**src/rtl/regfile_write_arbiter.sv**
```systemverilog
// Register-file write arbiter.
// Two requesters (ALU "A" and load "L") each feed a small FIFO of
// {reg, data} writes. One FIFO head per cycle is granted round-robin and
// loaded into a registered write port. An outstanding-write mask (Pending)
// and a read-after-write Stall are derived from the queued entries and the
// active output stage.
module regfile_write_arbiter #(
  parameter int FIFO_DEPTH = 2
) (
  input  logic        clk,
  input  logic        rst,
  input  logic        A_Valid,
  output logic        A_Ready,
  input  logic [4:0]  A_Reg,
  input  logic [31:0] A_Data,
  input  logic        L_Valid,
  output logic        L_Ready,
  input  logic [4:0]  L_Reg,
  input  logic [31:0] L_Data,
  input  logic        Flush,
  output logic        Reg_Write,
  output logic [4:0]  Write_Reg,
  output logic [31:0] Write_Data,
  input  logic [4:0]  Read_Reg_1,
  input  logic [4:0]  Read_Reg_2,
  output logic [31:0] Pending,
  output logic        Stall
);

  localparam int PW = (FIFO_DEPTH > 1) ? $clog2(FIFO_DEPTH) : 1;
  localparam int CW = PW + 1;
  localparam logic [CW-1:0] DEPTH_C = CW'(FIFO_DEPTH);

  // Index 0 is the A (ALU) queue, index 1 is the L (load) queue.
  logic [4:0]    reg_mem_r  [2][FIFO_DEPTH];
  logic [31:0]   data_mem_r [2][FIFO_DEPTH];
  logic [PW-1:0] wr_ptr_r   [2];
  logic [PW-1:0] rd_ptr_r   [2];
  logic [CW-1:0] count_r    [2];
  // Round-robin priority: 0 favours A, 1 favours L.
  logic          prio_r;

  logic [1:0]    in_valid_s;
  logic [4:0]    in_reg_s   [2];
  logic [31:0]   in_data_s  [2];
  logic [1:0]    ready_s;
  logic [1:0]    push_s;
  logic [1:0]    nonempty_s;
  logic [1:0]    grant_s;
  logic [4:0]    head_reg_s;
  logic [31:0]   head_data_s;
  logic [PW-1:0] offset_s;
  logic [31:0]   pending_s;
  logic          stall_s;

  // Decoded one-hot mask for a register index.
  function automatic logic [31:0] reg_onehot(input logic [4:0] r);
    reg_onehot = 32'd1 << r;
  endfunction

  assign in_valid_s   = {L_Valid, A_Valid};
  assign in_reg_s[0]  = A_Reg;
  assign in_reg_s[1]  = L_Reg;
  assign in_data_s[0] = A_Data;
  assign in_data_s[1] = L_Data;

  // Handshake: ready only out of reset, not flushing and with free space
  // (a full queue never takes a push even when it pops this cycle).
  always_comb begin
    for (int q = 0; q < 2; q++) begin
      nonempty_s[q] = (count_r[q] != {CW{1'b0}});
      ready_s[q]    = rst & ~Flush & (count_r[q] < DEPTH_C);
      push_s[q]     = in_valid_s[q] & ready_s[q];
    end
  end

  assign A_Ready = ready_s[0];
  assign L_Ready = ready_s[1];

  // Round-robin grant of a single FIFO head; nothing granted during flush or reset.
  always_comb begin
    grant_s = 2'b00;
    if (rst && !Flush) begin
      if (nonempty_s[0] && (!nonempty_s[1] || (prio_r == 1'b0))) begin
        grant_s = 2'b01;
      end else if (nonempty_s[1]) begin
        grant_s = 2'b10;
      end else begin
        grant_s = 2'b00;
      end
    end else begin
      grant_s = 2'b00;
    end
  end

  // Select the head entry of whichever queue is granted.
  always_comb begin
    head_reg_s  = 5'd0;
    head_data_s = 32'd0;
    if (grant_s[1]) begin
      head_reg_s  = reg_mem_r[1][rd_ptr_r[1]];
      head_data_s = data_mem_r[1][rd_ptr_r[1]];
    end else begin
      head_reg_s  = reg_mem_r[0][rd_ptr_r[0]];
      head_data_s = data_mem_r[0][rd_ptr_r[0]];
    end
  end

  // Queue storage: entries are only meaningful inside the occupancy window.
  always_ff @(posedge clk) begin
    for (int q = 0; q < 2; q++) begin
      if (push_s[q]) begin
        reg_mem_r[q][wr_ptr_r[q]]  <= in_reg_s[q];
        data_mem_r[q][wr_ptr_r[q]] <= in_data_s[q];
      end
    end
  end

  // Queue pointers/occupancy, priority bit and registered write port.
  always_ff @(posedge clk) begin
    if (!rst) begin
      for (int q = 0; q < 2; q++) begin
        wr_ptr_r[q] <= {PW{1'b0}};
        rd_ptr_r[q] <= {PW{1'b0}};
        count_r[q]  <= {CW{1'b0}};
      end
      prio_r     <= 1'b0;
      Reg_Write  <= 1'b0;
      Write_Reg  <= 5'd0;
      Write_Data <= 32'd0;
    end else if (Flush) begin
      for (int q = 0; q < 2; q++) begin
        wr_ptr_r[q] <= {PW{1'b0}};
        rd_ptr_r[q] <= {PW{1'b0}};
        count_r[q]  <= {CW{1'b0}};
      end
      Reg_Write <= 1'b0;
    end else begin
      for (int q = 0; q < 2; q++) begin
        if (push_s[q]) begin
          wr_ptr_r[q] <= wr_ptr_r[q] + {{(PW-1){1'b0}}, 1'b1};
        end
        if (grant_s[q]) begin
          rd_ptr_r[q] <= rd_ptr_r[q] + {{(PW-1){1'b0}}, 1'b1};
        end
        count_r[q] <= count_r[q] + {{(CW-1){1'b0}}, push_s[q]}
                                 - {{(CW-1){1'b0}}, grant_s[q]};
      end
      if (grant_s != 2'b00) begin
        // Priority passes to the requester that was not served.
        prio_r <= grant_s[0];
        // Writes to r0 are consumed silently; the port keeps its last value.
        if (head_reg_s != 5'd0) begin
          Reg_Write  <= 1'b1;
          Write_Reg  <= head_reg_s;
          Write_Data <= head_data_s;
        end else begin
          Reg_Write  <= 1'b0;
        end
      end else begin
        Reg_Write <= 1'b0;
      end
    end
  end

  // Outstanding-write mask over all live queue entries plus the active port.
  always_comb begin
    pending_s = 32'd0;
    offset_s  = {PW{1'b0}};
    for (int q = 0; q < 2; q++) begin
      for (int i = 0; i < FIFO_DEPTH; i++) begin
        offset_s = PW'(i) - rd_ptr_r[q];
        if ({1'b0, offset_s} < count_r[q]) begin
          pending_s = pending_s | reg_onehot(reg_mem_r[q][i]);
        end else begin
          pending_s = pending_s;
        end
      end
    end
    if (Reg_Write) begin
      pending_s = pending_s | reg_onehot(Write_Reg);
    end else begin
      pending_s = pending_s;
    end
    pending_s[0] = 1'b0;
  end

  // Read-after-write hazard against either decode source register.
  always_comb begin
    stall_s = ((Read_Reg_1 != 5'd0) && pending_s[Read_Reg_1]) ||
              ((Read_Reg_2 != 5'd0) && pending_s[Read_Reg_2]);
  end

  assign Pending = pending_s;
  assign Stall   = stall_s;

endmodule

```
**config.mk**
```make
export PLATFORM = ihp-sg13g2
export DESIGN_NAME = regfile_write_arbiter
export DESIGN_NICKNAME = d
export VERILOG_FILES = /design/src/rtl/regfile_write_arbiter.sv
export SDC_FILE = /design/constraint.sdc
export NUM_CORES = 1
export LEC_CHECK = 0
export BUFFER_PORTS_ARGS = -buffer_cell sg13g2_buf_2
export CORE_MARGIN = 35
export CORE_UTILIZATION = 30
export DETAILED_ROUTE_END_ITERATION = 12
export PLACE_DENSITY = 0.47
export SYNTH_ARGS = -nofsm -noshare
export SYNTH_HDL_FRONTEND = slang
export SYNTH_SLANG_ARGS = --single-unit
```
**constraint.sdc**
```tcl
create_clock -name clk -period 2.3 [get_ports clk]
set_input_delay 0.23 -clock clk [delete_from_list [all_inputs] [get_ports clk]]
set_output_delay 0.23 -clock clk [all_outputs]
set_load 0.02 [all_outputs]
```
==> flow_summary.toml, run 1 <==
[setup_path]
crit_path_start = "count_r[0][1]"
crit_arrival_ns = 2.06
cp-start-kind = "flop"
crit_fanout = 8
timing.rr.start = "count_r[0][3]"
crit_required_ns = 2.07
endpoint_kind = "output pin"
worst-setup-path-type = "reg -> out"

[min_path]
hp-class = "in -> reg"
holdCritStartpoint = "L_Reg[0]"

[global_route]
track_usage_pct = 6.04
antenna_found_initial = 0
grt_use_metal4_pct = 0.234
grt_max_degree = 17
grtUsagemetal3_pct = 10.5
grt_overflow_total = 0
grt_pass1_vias = 9668
grtUsagemetal2_pct = 13.8
grt_busiest_layer = "Metal2"
grt_pass1_wl_um = 73200

[sta]
skew_ns = 0.00537
period_minus_slack_ns = 2.29
slew_headroom_pct = 83.1
final_max_slew_viol_count = 0
max_freq_mhz = 436
finalCritPeriodShare_pct = 99.6
setup-tns-final_ns = 0
setup_violations = 0
hold_viol_final = 0
tightest_slew_ns = 0.423
drv_fanout = 1
rsz0062_at_grt = "true"

[pwr]
p_per_area_nw_per_um2 = 400
p_leak_uw = 2.65
irDropWorstVdd_mv = 5.65

[cells_and_area]
regArea_um2 = 9570
drive_above_1_share_pct = 18.3
fin_nets = 1663
area_delta_synth_final_pct = 25.4
stdcell_count = 1575
multi_input_area_um2 = 9350
fillCellCount = 4161
n_antenna_cell = 0

[yosys]
yosys.area_share.simple_pct = 15.2
ys_ff_latch = 195
synth_flop_cell = "dfrbpq_1"
synth_area_leaders = "dfrbpq_1 (48%), mux2_1 (20%), a21oi_1 (3.3%)"
synth_warnings = 1
synthXorXnorAreaFrac_pct = 0.435
yosysTopAreaCell = "dfrbpq_1"
yosys-top-cells-count = "mux2_1 (226), dfrbpq_1 (195), a21oi_1 (73), buf_1 (73), and2_1 (58)"
synth_comb_area_leader = "multiplexers"
ys_types = 35
synthCells = 1077
avgSynthCellArea_um2 = 18.6
synth.most_common_cell = "mux2_1"
netlist_area_um2 = 20000
seq_area_frac_synth_pct = 47.7
synth_top_area_share_pct = 47.7
synth_compound_area_share_pct = 9.59
muxShareOfSynthArea_pct = 21.0

[routing]
drt_iter0_markers = 618
drt-total-wl_um = 50300
route.detailed.drc = 0
via_per_inst = 5.82
routedWlPerCell_um = 32.0
final_antenna_net_count = 0
num_vias = 9173
drt_first_pass_iters = 5

[floorplan]
core.rowCount = 67
n_tap_cell = 0
die_width_um = 328
start_util_pct = 30.6
fp.dieArea_um2 = 108000
io-pin-count = 162
core_um2 = 65400
die_y_um = 328

[run_status]
outcome = "complete, but fails checks"
failed_checks = "fanout limit"

[place]
post-place-cells = 1421
place.gp.congestion = 0.528
dp_hpwl_um = 39700
numPortBuffers = 160

[cts]
cts.sinks = 195
cts_root_buf = "buf_8"
clock_latency_ns = 0.38
cts_tree = "built"
htree_levels = 5
numCtsBuffers = 49
clk_pin_slew_ns = 0.03
cts_buffer_depth = 3

[job]
drv_cap = 0
[final timing paths]
kind	to	slack, ns	cells after the start
max	Stall	0.009	9
min	reg_mem_r[0][15]	0.04	3
max reg2reg	Write_Data[5]	0.30	13
min reg2reg	data_mem_r[0][59]	0.31	1
[layout by cell type (no fill, tap or decap), drive strengths merged]
cell type,count
a21oi,79
nand2,49
nor4,18
inv,34
nor2,52
dlygate4sd3,4
nor3,35
or4,1
nor2b,45
a22oi,40
buf,397
dfrbpq,195
mux4,3
or2,7
o21ai,20
and2,58
tielo,1
a21o,5
nand3,29
nand4,6
nand2b,14
tiehi,195
mux2,226
xnor2,4
a221oi,34
nand3b,4
and3,12
xor2,2
and4,6
[kinds of logic (layout without fill, tap and decap cells)]
logic type             after synthesis  in the layout
AO/OA/AOI/OAI                      178            178
XOR/XNOR                             6              6
buffers and inverters              131            435
flip-flops                         195            195
multiplexers                       229            229
other                                2            196
AND/OR/NAND/NOR                    336            336
[metrics by stage]
stage	power, µW	worst slack [ns]	hold WS (ns)	area (µm²)	utilization (%)
finish	10000	0.00893	0.0402	25100	38.4
global route	10400	-0.184	0.00143	25100	38.4
CTS	10100	-0.00341	0.00320	24700	37.8
detailed placement	6890	0.136	0.308	22600	34.5
global placement	6880	0.223	0.306	22600	34.5
floorplan	6530	0.498	0.278	21400	-
[metal layers]
metal | wire length (µm) | vias up
Metal5 | 29 | -
Metal2 | 24700 | 4076
Metal3 | 23600 | 303
Metal4 | 1970 | 4
Metal1 | - | 4790
[power breakdown]
part,internal (µW),switching [µW],total (µW)
clock network,2070,1070,3140
logic,693,612,1310
registers,5350,240,5590
[timing repair]
action / CTS / global route
endpoints found under the setup margin: 1 / 31
resized for setup: 16 / 26
hold buffers: 3 / 1
hold endpoints to repair: 3 / 1
pin swaps: 36 / 22
setup buffers: 65 / 37
[worst max-delay path, cell delays in order (launching register included)]
cell and delay, ns:
dfrbpq_2 0.21, a21oi_2 0.15, nor3_2 0.15, a221oi_1 0.24, nand2_1 0.11, mux4_1 0.23
a22oi_1 0.10, nand4_1 0.15, or4_1 0.25, buf_8 0.09
[state kept, by name (all words and copies together), names as in the netlist]
name	cells
data_mem_r	128
Write_Data	32
reg_mem_r	20
Write_Reg	5
count_r	4
rd_ptr_r	2
wr_ptr_r	2
Reg_Write	1
prio_r	1
[final cells by class]
type	instances	share of cell area, %
Clock buffer	49	5.98
Clock inverter	3	0.0650
Inverter	31	0.722
Multi-Input combinational cell	749	37.2
Sequential cell	195	38.1
Tie cell	196	5.66
Timing Repair Buffer	352	12.3
Power figures use the tool's default switching activity.
==> inputs of run 2 (changes only) <==
--- a/config.mk
+++ b/config.mk
@@ -5,11 +5,13 @@
 export SDC_FILE = /design/constraint.sdc
 export NUM_CORES = 1
 export LEC_CHECK = 0
-export BUFFER_PORTS_ARGS = -buffer_cell sg13g2_buf_2
+export CAP_MARGIN = 20
 export CORE_MARGIN = 35
 export CORE_UTILIZATION = 30
 export DETAILED_ROUTE_END_ITERATION = 12
-export PLACE_DENSITY = 0.47
+export DONT_BUFFER_PORTS = 1
+export GPL_ROUTABILITY_DRIVEN = 0
+export PLACE_DENSITY = 0.44
 export SYNTH_ARGS = -nofsm -noshare
 export SYNTH_HDL_FRONTEND = slang
 export SYNTH_SLANG_ARGS = --single-unit
==> run 2 against run 1 <==
Maximum frequency is 1.6% higher. Largest power group unchanged. Register-to-register slack worse by 0.04 ns. Routed wire length is 0.36% lower. Non-clock buffer count is 119 lower. The run still ends with fanout limit unresolved.
==> flow_summary.toml, run 2 (synthesized netlist as in run 1, its figures left out) <==
[sta]
finalCritPeriodShare_pct = 98.1
max_freq_mhz = 443
skew_ns = 0.00726
slew_headroom_pct = 85.7
drv_fanout = 1
setup_violations = 0
setup_slack_ns = 0.0441
tightest_slew_ns = 0.358
period_minus_slack_ns = 2.26
holdWs_ns = 0.0902
hold_viol_final = 0
rsz0062_at_grt = "true"
final_max_slew_viol_count = 0

[pwr]
p_leak_uw = 2.69
irDropWorstVdd_mv = 4.83
p_switching_uw = 1890
power.share.sequential_pct = 56.1
sw_frac_of_total_pct = 18.9
p_comb_share_pct = 12.5
clkPwrFrac_pct = 31.4
internal_power_uw = 8110
p_total_uw = 10000
p_per_area_nw_per_um2 = 406

[cts]
cts_root_buf = "buf_8"
cts.sinks = 195
cts_tree = "built"
clock_latency_ns = 0.38
htree_levels = 5
numCtsBuffers = 49
cts_buffer_depth = 3
clk_pin_slew_ns = 0.03

[setup_path]
endpoint_kind = "output pin"
timing.rr.start = "count_r[0][3]"
worst-setup-path-type = "reg -> out"
crit_arrival_ns = 2.03
crit_required_ns = 2.07
slowest_delay_ns = 0.32
crit_path_start = "rd_ptr_r[0][1]"
cp-start-kind = "flop"
cpMaxStageDelayCell = "or4_1"
ff2ff_path_depth = 11
crit_fanout = 5
worstPathCellList = "buf_8 -> nand2b_2 -> a21oi_2 -> a221oi_1 -> buf_2 -> nand2_1 -> mux2_1 -> o21ai_1 -> nand4_1 -> or4_1"
rrSetupSlack_ns = 0.26
reg2reg_to = "Write_Data[15]"

[place]
numPortBuffers = 0
dp_hpwl_um = 39300
post-place-cells = 1274
place_ws_ns = 0.178

[job]
drv_cap = 0

[run_status]
failed_checks = "fanout limit"
outcome = "complete, but fails checks"

[floorplan]
start_util_pct = 30.6
core.rowCount = 67
core_um2 = 65400
die_y_um = 328
io-pin-count = 162
die_width_um = 328
fp.dieArea_um2 = 108000
n_tap_cell = 0

[cells_and_area]
fin_nets = 1544
final_core_util_pct = 37.6
stdcell_count = 1456
fillCellCount = 4103
multi_input_area_um2 = 9340
regArea_um2 = 9570
n_antenna_cell = 0
final_cell_mix = "mux2_1 (226), tiehi (195), dfrbpq_1 (186)"
largest_reg_flops = 128
drive_above_1_share_pct = 8.17
area_delta_synth_final_pct = 22.9
layout_commonest_cell = "mux2_1"

[routing]
drt-total-wl_um = 50200
drt_first_pass_iters = 5
drt_iter0_markers = 520
routedWlPerCell_um = 34.4
via_per_inst = 5.97
final_antenna_net_count = 0
route.detailed.drc = 0
num_vias = 8690

[global_route]
antenna_found_initial = 0
grt_overflow_total = 0
grt_pass1_wl_um = 72600
grt_pass1_vias = 9325
grt_max_degree = 17
track_usage_pct = 6.02

[min_path]
hp-class = "in -> reg"
hold_path_depth = 3
holdCritStartpoint = "L_Valid"
hold_path_end = "count_r[0][3]"
[run 2: changes by cell type in the layout (fill, tap and decap cells not counted), moves of 3 or more]
cell,previous run,this run
buf_2,184,18
dlygate4sd3_1,4,78
buf_1,150,123
and2_1,58,55
and2_2,0,3
dfrbpq_1,183,186
dfrbpq_2,12,9
[run 2: worst max-delay path: cells and delay by family, from the launching register on]
family	cells	cell delay, ns
and+or+nand+nor	4	0.69
AOI/OAI and AO/OA	3	0.42
muxes	1	0.14
buffers and inverters	2	0.20
DFF	1	0.20
[run 2: power by group through the flow]
| stage | clock network, µW | logic, µW | registers (µW) |
|---|---|---|---|
| floorplan | 0 | 1000 | 5530 |
| global placement | 0 | 1120 | 5660 |
| detailed placement | 0 | 1110 | 5660 |
| CTS | 3210 | 1240 | 5630 |
| global route | 3350 | 1390 | 5670 |
| finish | 3140 | 1250 | 5610 |
[run 2: per-layer routing]
metal,wire (µm),up-vias,GRT usage [%]
Metal5,20,-,0
Metal4,1530,6,0.144
Metal3,23800,224,10.4
Metal2,24800,3906,13.8
Metal1,-,4554,-
[run 2: worst max-delay path by stage]
stage                    endpoint  slack (ns)  cells past startpoint
finish                      Stall        0.04                     10
global route                Stall       -0.09                     10
CTS                         Stall       0.003                     10
detailed placement  Write_Data[1]        0.18                     11
global placement            Stall        0.22                      9
floorplan                   Stall        0.50                     10
[run 2: area by class of cell]
class | instances | area share (%)
inverter | 31 | 0.715
tie | 196 | 5.78
timing repair buffer | 233 | 10.5
clock buffer | 49 | 6.11
multi-input combinational | 749 | 37.9
sequential | 195 | 38.9
clock inverter | 3 | 0.0663
[run 2: metrics by stage]
step	setup TNS [ns]	cell area [µm²]
floorplan	0	21400
global placement	0	21200
detailed placement	0	21200
CTS	0	24400
global route	-0.152	24600
finish	0	24600
[run 2: timing repair]
action | CTS | global route
endpoints found under the hold margin | 155 | 0
pin swaps | 27 | 16
setup buffers | 35 | 13
hold buffers | 78 | 0
endpoints found under the setup margin | 1 | 2
gates resized for setup | 20 | 22
==> inputs of run 3 (changes only) <==
--- a/config.mk
+++ b/config.mk
@@ -12,6 +12,7 @@
 export DONT_BUFFER_PORTS = 1
 export GPL_ROUTABILITY_DRIVEN = 0
 export PLACE_DENSITY = 0.44
+export SETUP_SLACK_MARGIN = 0.1
 export SYNTH_ARGS = -nofsm -noshare
 export SYNTH_HDL_FRONTEND = slang
 export SYNTH_SLANG_ARGS = --single-unit
==> run 3 against run 2 <==
The flow still finishes with violations (fanout limit). Via count is 0.20% higher. Combinational power hardly changed. First-iteration DRC count is 9.6% lower. Sequential power hardly changed. Sequential share of layout area is 0.095 points lower. Setup slack better by 0.0081 ns. Clock power hardly changed. Final cell count is 0.55% higher. Utilization is 0.10 points higher. Critical endpoint unchanged. Largest cell class unchanged. Largest power group unchanged. Highest routed layer unchanged.
==> flow_summary.toml, run 3 (synthesized netlist as in run 1, its figures left out) <==
[run_status]
outcome = "complete, but fails checks"
failed_checks = "fanout limit"

[setup_path]
worst-setup-path-type = "reg -> out"
endpoint_kind = "output pin"
ff2ff_path_depth = 12
crit_arrival_ns = 2.02
cp-start-kind = "flop"
crit_path_start = "rd_ptr_r[0][1]"
crit_required_ns = 2.07
timing.rr.start = "count_r[0][1]"
crit_fanout = 6

[floorplan]
core_um2 = 65400
fp.dieArea_um2 = 108000
io-pin-count = 162
die_width_um = 328
die_y_um = 328
start_util_pct = 30.6
core.rowCount = 67
n_tap_cell = 0

[cells_and_area]
regArea_um2 = 9570
drive_above_1_share_pct = 8.47
stdcell_count = 1464
final_core_util_pct = 37.7
n_antenna_cell = 0
area_delta_synth_final_pct = 23.2
final_cell_mix = "mux2_1 (226), tiehi (195), dfrbpq_1 (185)"
multi_input_area_um2 = 9350
largest_reg_flops = 128
fin_nets = 1552
layout_commonest_cell = "mux2_1"
fillCellCount = 4109

[sta]
tightest_slew_ns = 0.375
skew_ns = 0.00756
setup_slack_ns = 0.0522
setup-tns-final_ns = 0
period_minus_slack_ns = 2.25
setup_violations = 0
max_freq_mhz = 445
finalCritPeriodShare_pct = 97.7
final_max_slew_viol_count = 0
rsz0062_at_grt = "true"
holdWs_ns = 0.0909
slew_headroom_pct = 85.0
hold_viol_final = 0
drv_fanout = 1

[routing]
drt_first_pass_iters = 4
via_per_inst = 5.95
route.detailed.drc = 0
drt_iter0_markers = 470
final_antenna_net_count = 0
routedWlPerCell_um = 34.4
num_vias = 8707
drt-total-wl_um = 50300

[place]
dp_hpwl_um = 39300
numPortBuffers = 0
place_ws_ns = 0.178
post-place-cells = 1274

[cts]
htree_levels = 5
numCtsBuffers = 49
cts_root_buf = "buf_8"
cts_tree = "built"
cts_buffer_depth = 3
cts.sinks = 195
clock_latency_ns = 0.38
clk_pin_slew_ns = 0.03

[min_path]
hold_path_depth = 3
hp-class = "in -> reg"
holdCritStartpoint = "L_Valid"

[pwr]
power.share.sequential_pct = 56.1
p_switching_uw = 1890
internal_power_uw = 8110
p_per_area_nw_per_um2 = 405
irDropWorstVdd_mv = 4.94
sw_frac_of_total_pct = 18.9
clkPwrFrac_pct = 31.3
p_leak_uw = 2.69
p_comb_share_pct = 12.5

[global_route]
grt_pass1_vias = 9330
grt_max_degree = 17
grt_pass1_wl_um = 72600
grt_overflow_total = 0
track_usage_pct = 6.02
antenna_found_initial = 0

[job]
drv_cap = 0
[run 3: stage by stage]
stage	area (µm²)	total power (µW)
floorplan	21400	6530
global placement	21200	6770
detailed placement	21200	6770
CTS	24400	10100
global route	24700	10400
finish	24700	10000
[run 3: timing repair]
action	4_1_cts	5_1_grt
resized for setup	21	23
setup buffers	37	19
endpoints found under the hold margin	155	0
pin swaps	28	20
hold buffers	78	0
setup endpoints to repair	1	28
[run 3: routing by layer]
| metal | vias up | track usage, % | wire length, µm |
|---|---|---|---|
| Metal5 | - | 0 | 33 |
| Metal2 | 3906 | 13.9 | 25000 |
| Metal3 | 229 | 10.4 | 23800 |
| Metal1 | 4567 | - | - |
| Metal4 | 5 | 0.144 | 1420 |
[run 3: layout make-up]
cell class / instances / share of cell area, %
clock buffers: 49 / 6.09
clock inverters: 3 / 0.0661
inverters: 31 / 0.713
multi-input cells: 749 / 37.9
flip-flops and latches: 195 / 38.8
tie cells: 196 / 5.76
repair buffers: 241 / 10.7
[run 3: path summary, 6_finish.rpt]
path                        to  slack (ns)
max                      Stall        0.05
min              count_r[0][3]        0.09
max reg2reg     Write_Data[15]        0.39
min reg2reg  data_mem_r[0][63]        0.31
[run 3: power groups by stage]
stage               Clock (µW)  Sequential, µW  Combinational [µW]
floorplan                    0            5530                1000
global placement             0            5660                1120
detailed placement           0            5660                1110
CTS                       3210            5630                1240
global route              3350            5680                1390
finish                    3140            5610                1250
[run 3: critical path, stage by stage (launching register included)]
cell and delay [ns]:
dfrbpq_2 0.19, buf_1 0.08, a21oi_2 0.07, buf_8 0.10, buf_1 0.08, buf_2 0.08
nor3_2 0.04, a221oi_1 0.18, nand2_1 0.12, mux2_1 0.13, o21ai_1 0.10, nand4_1 0.16
or4_1 0.31
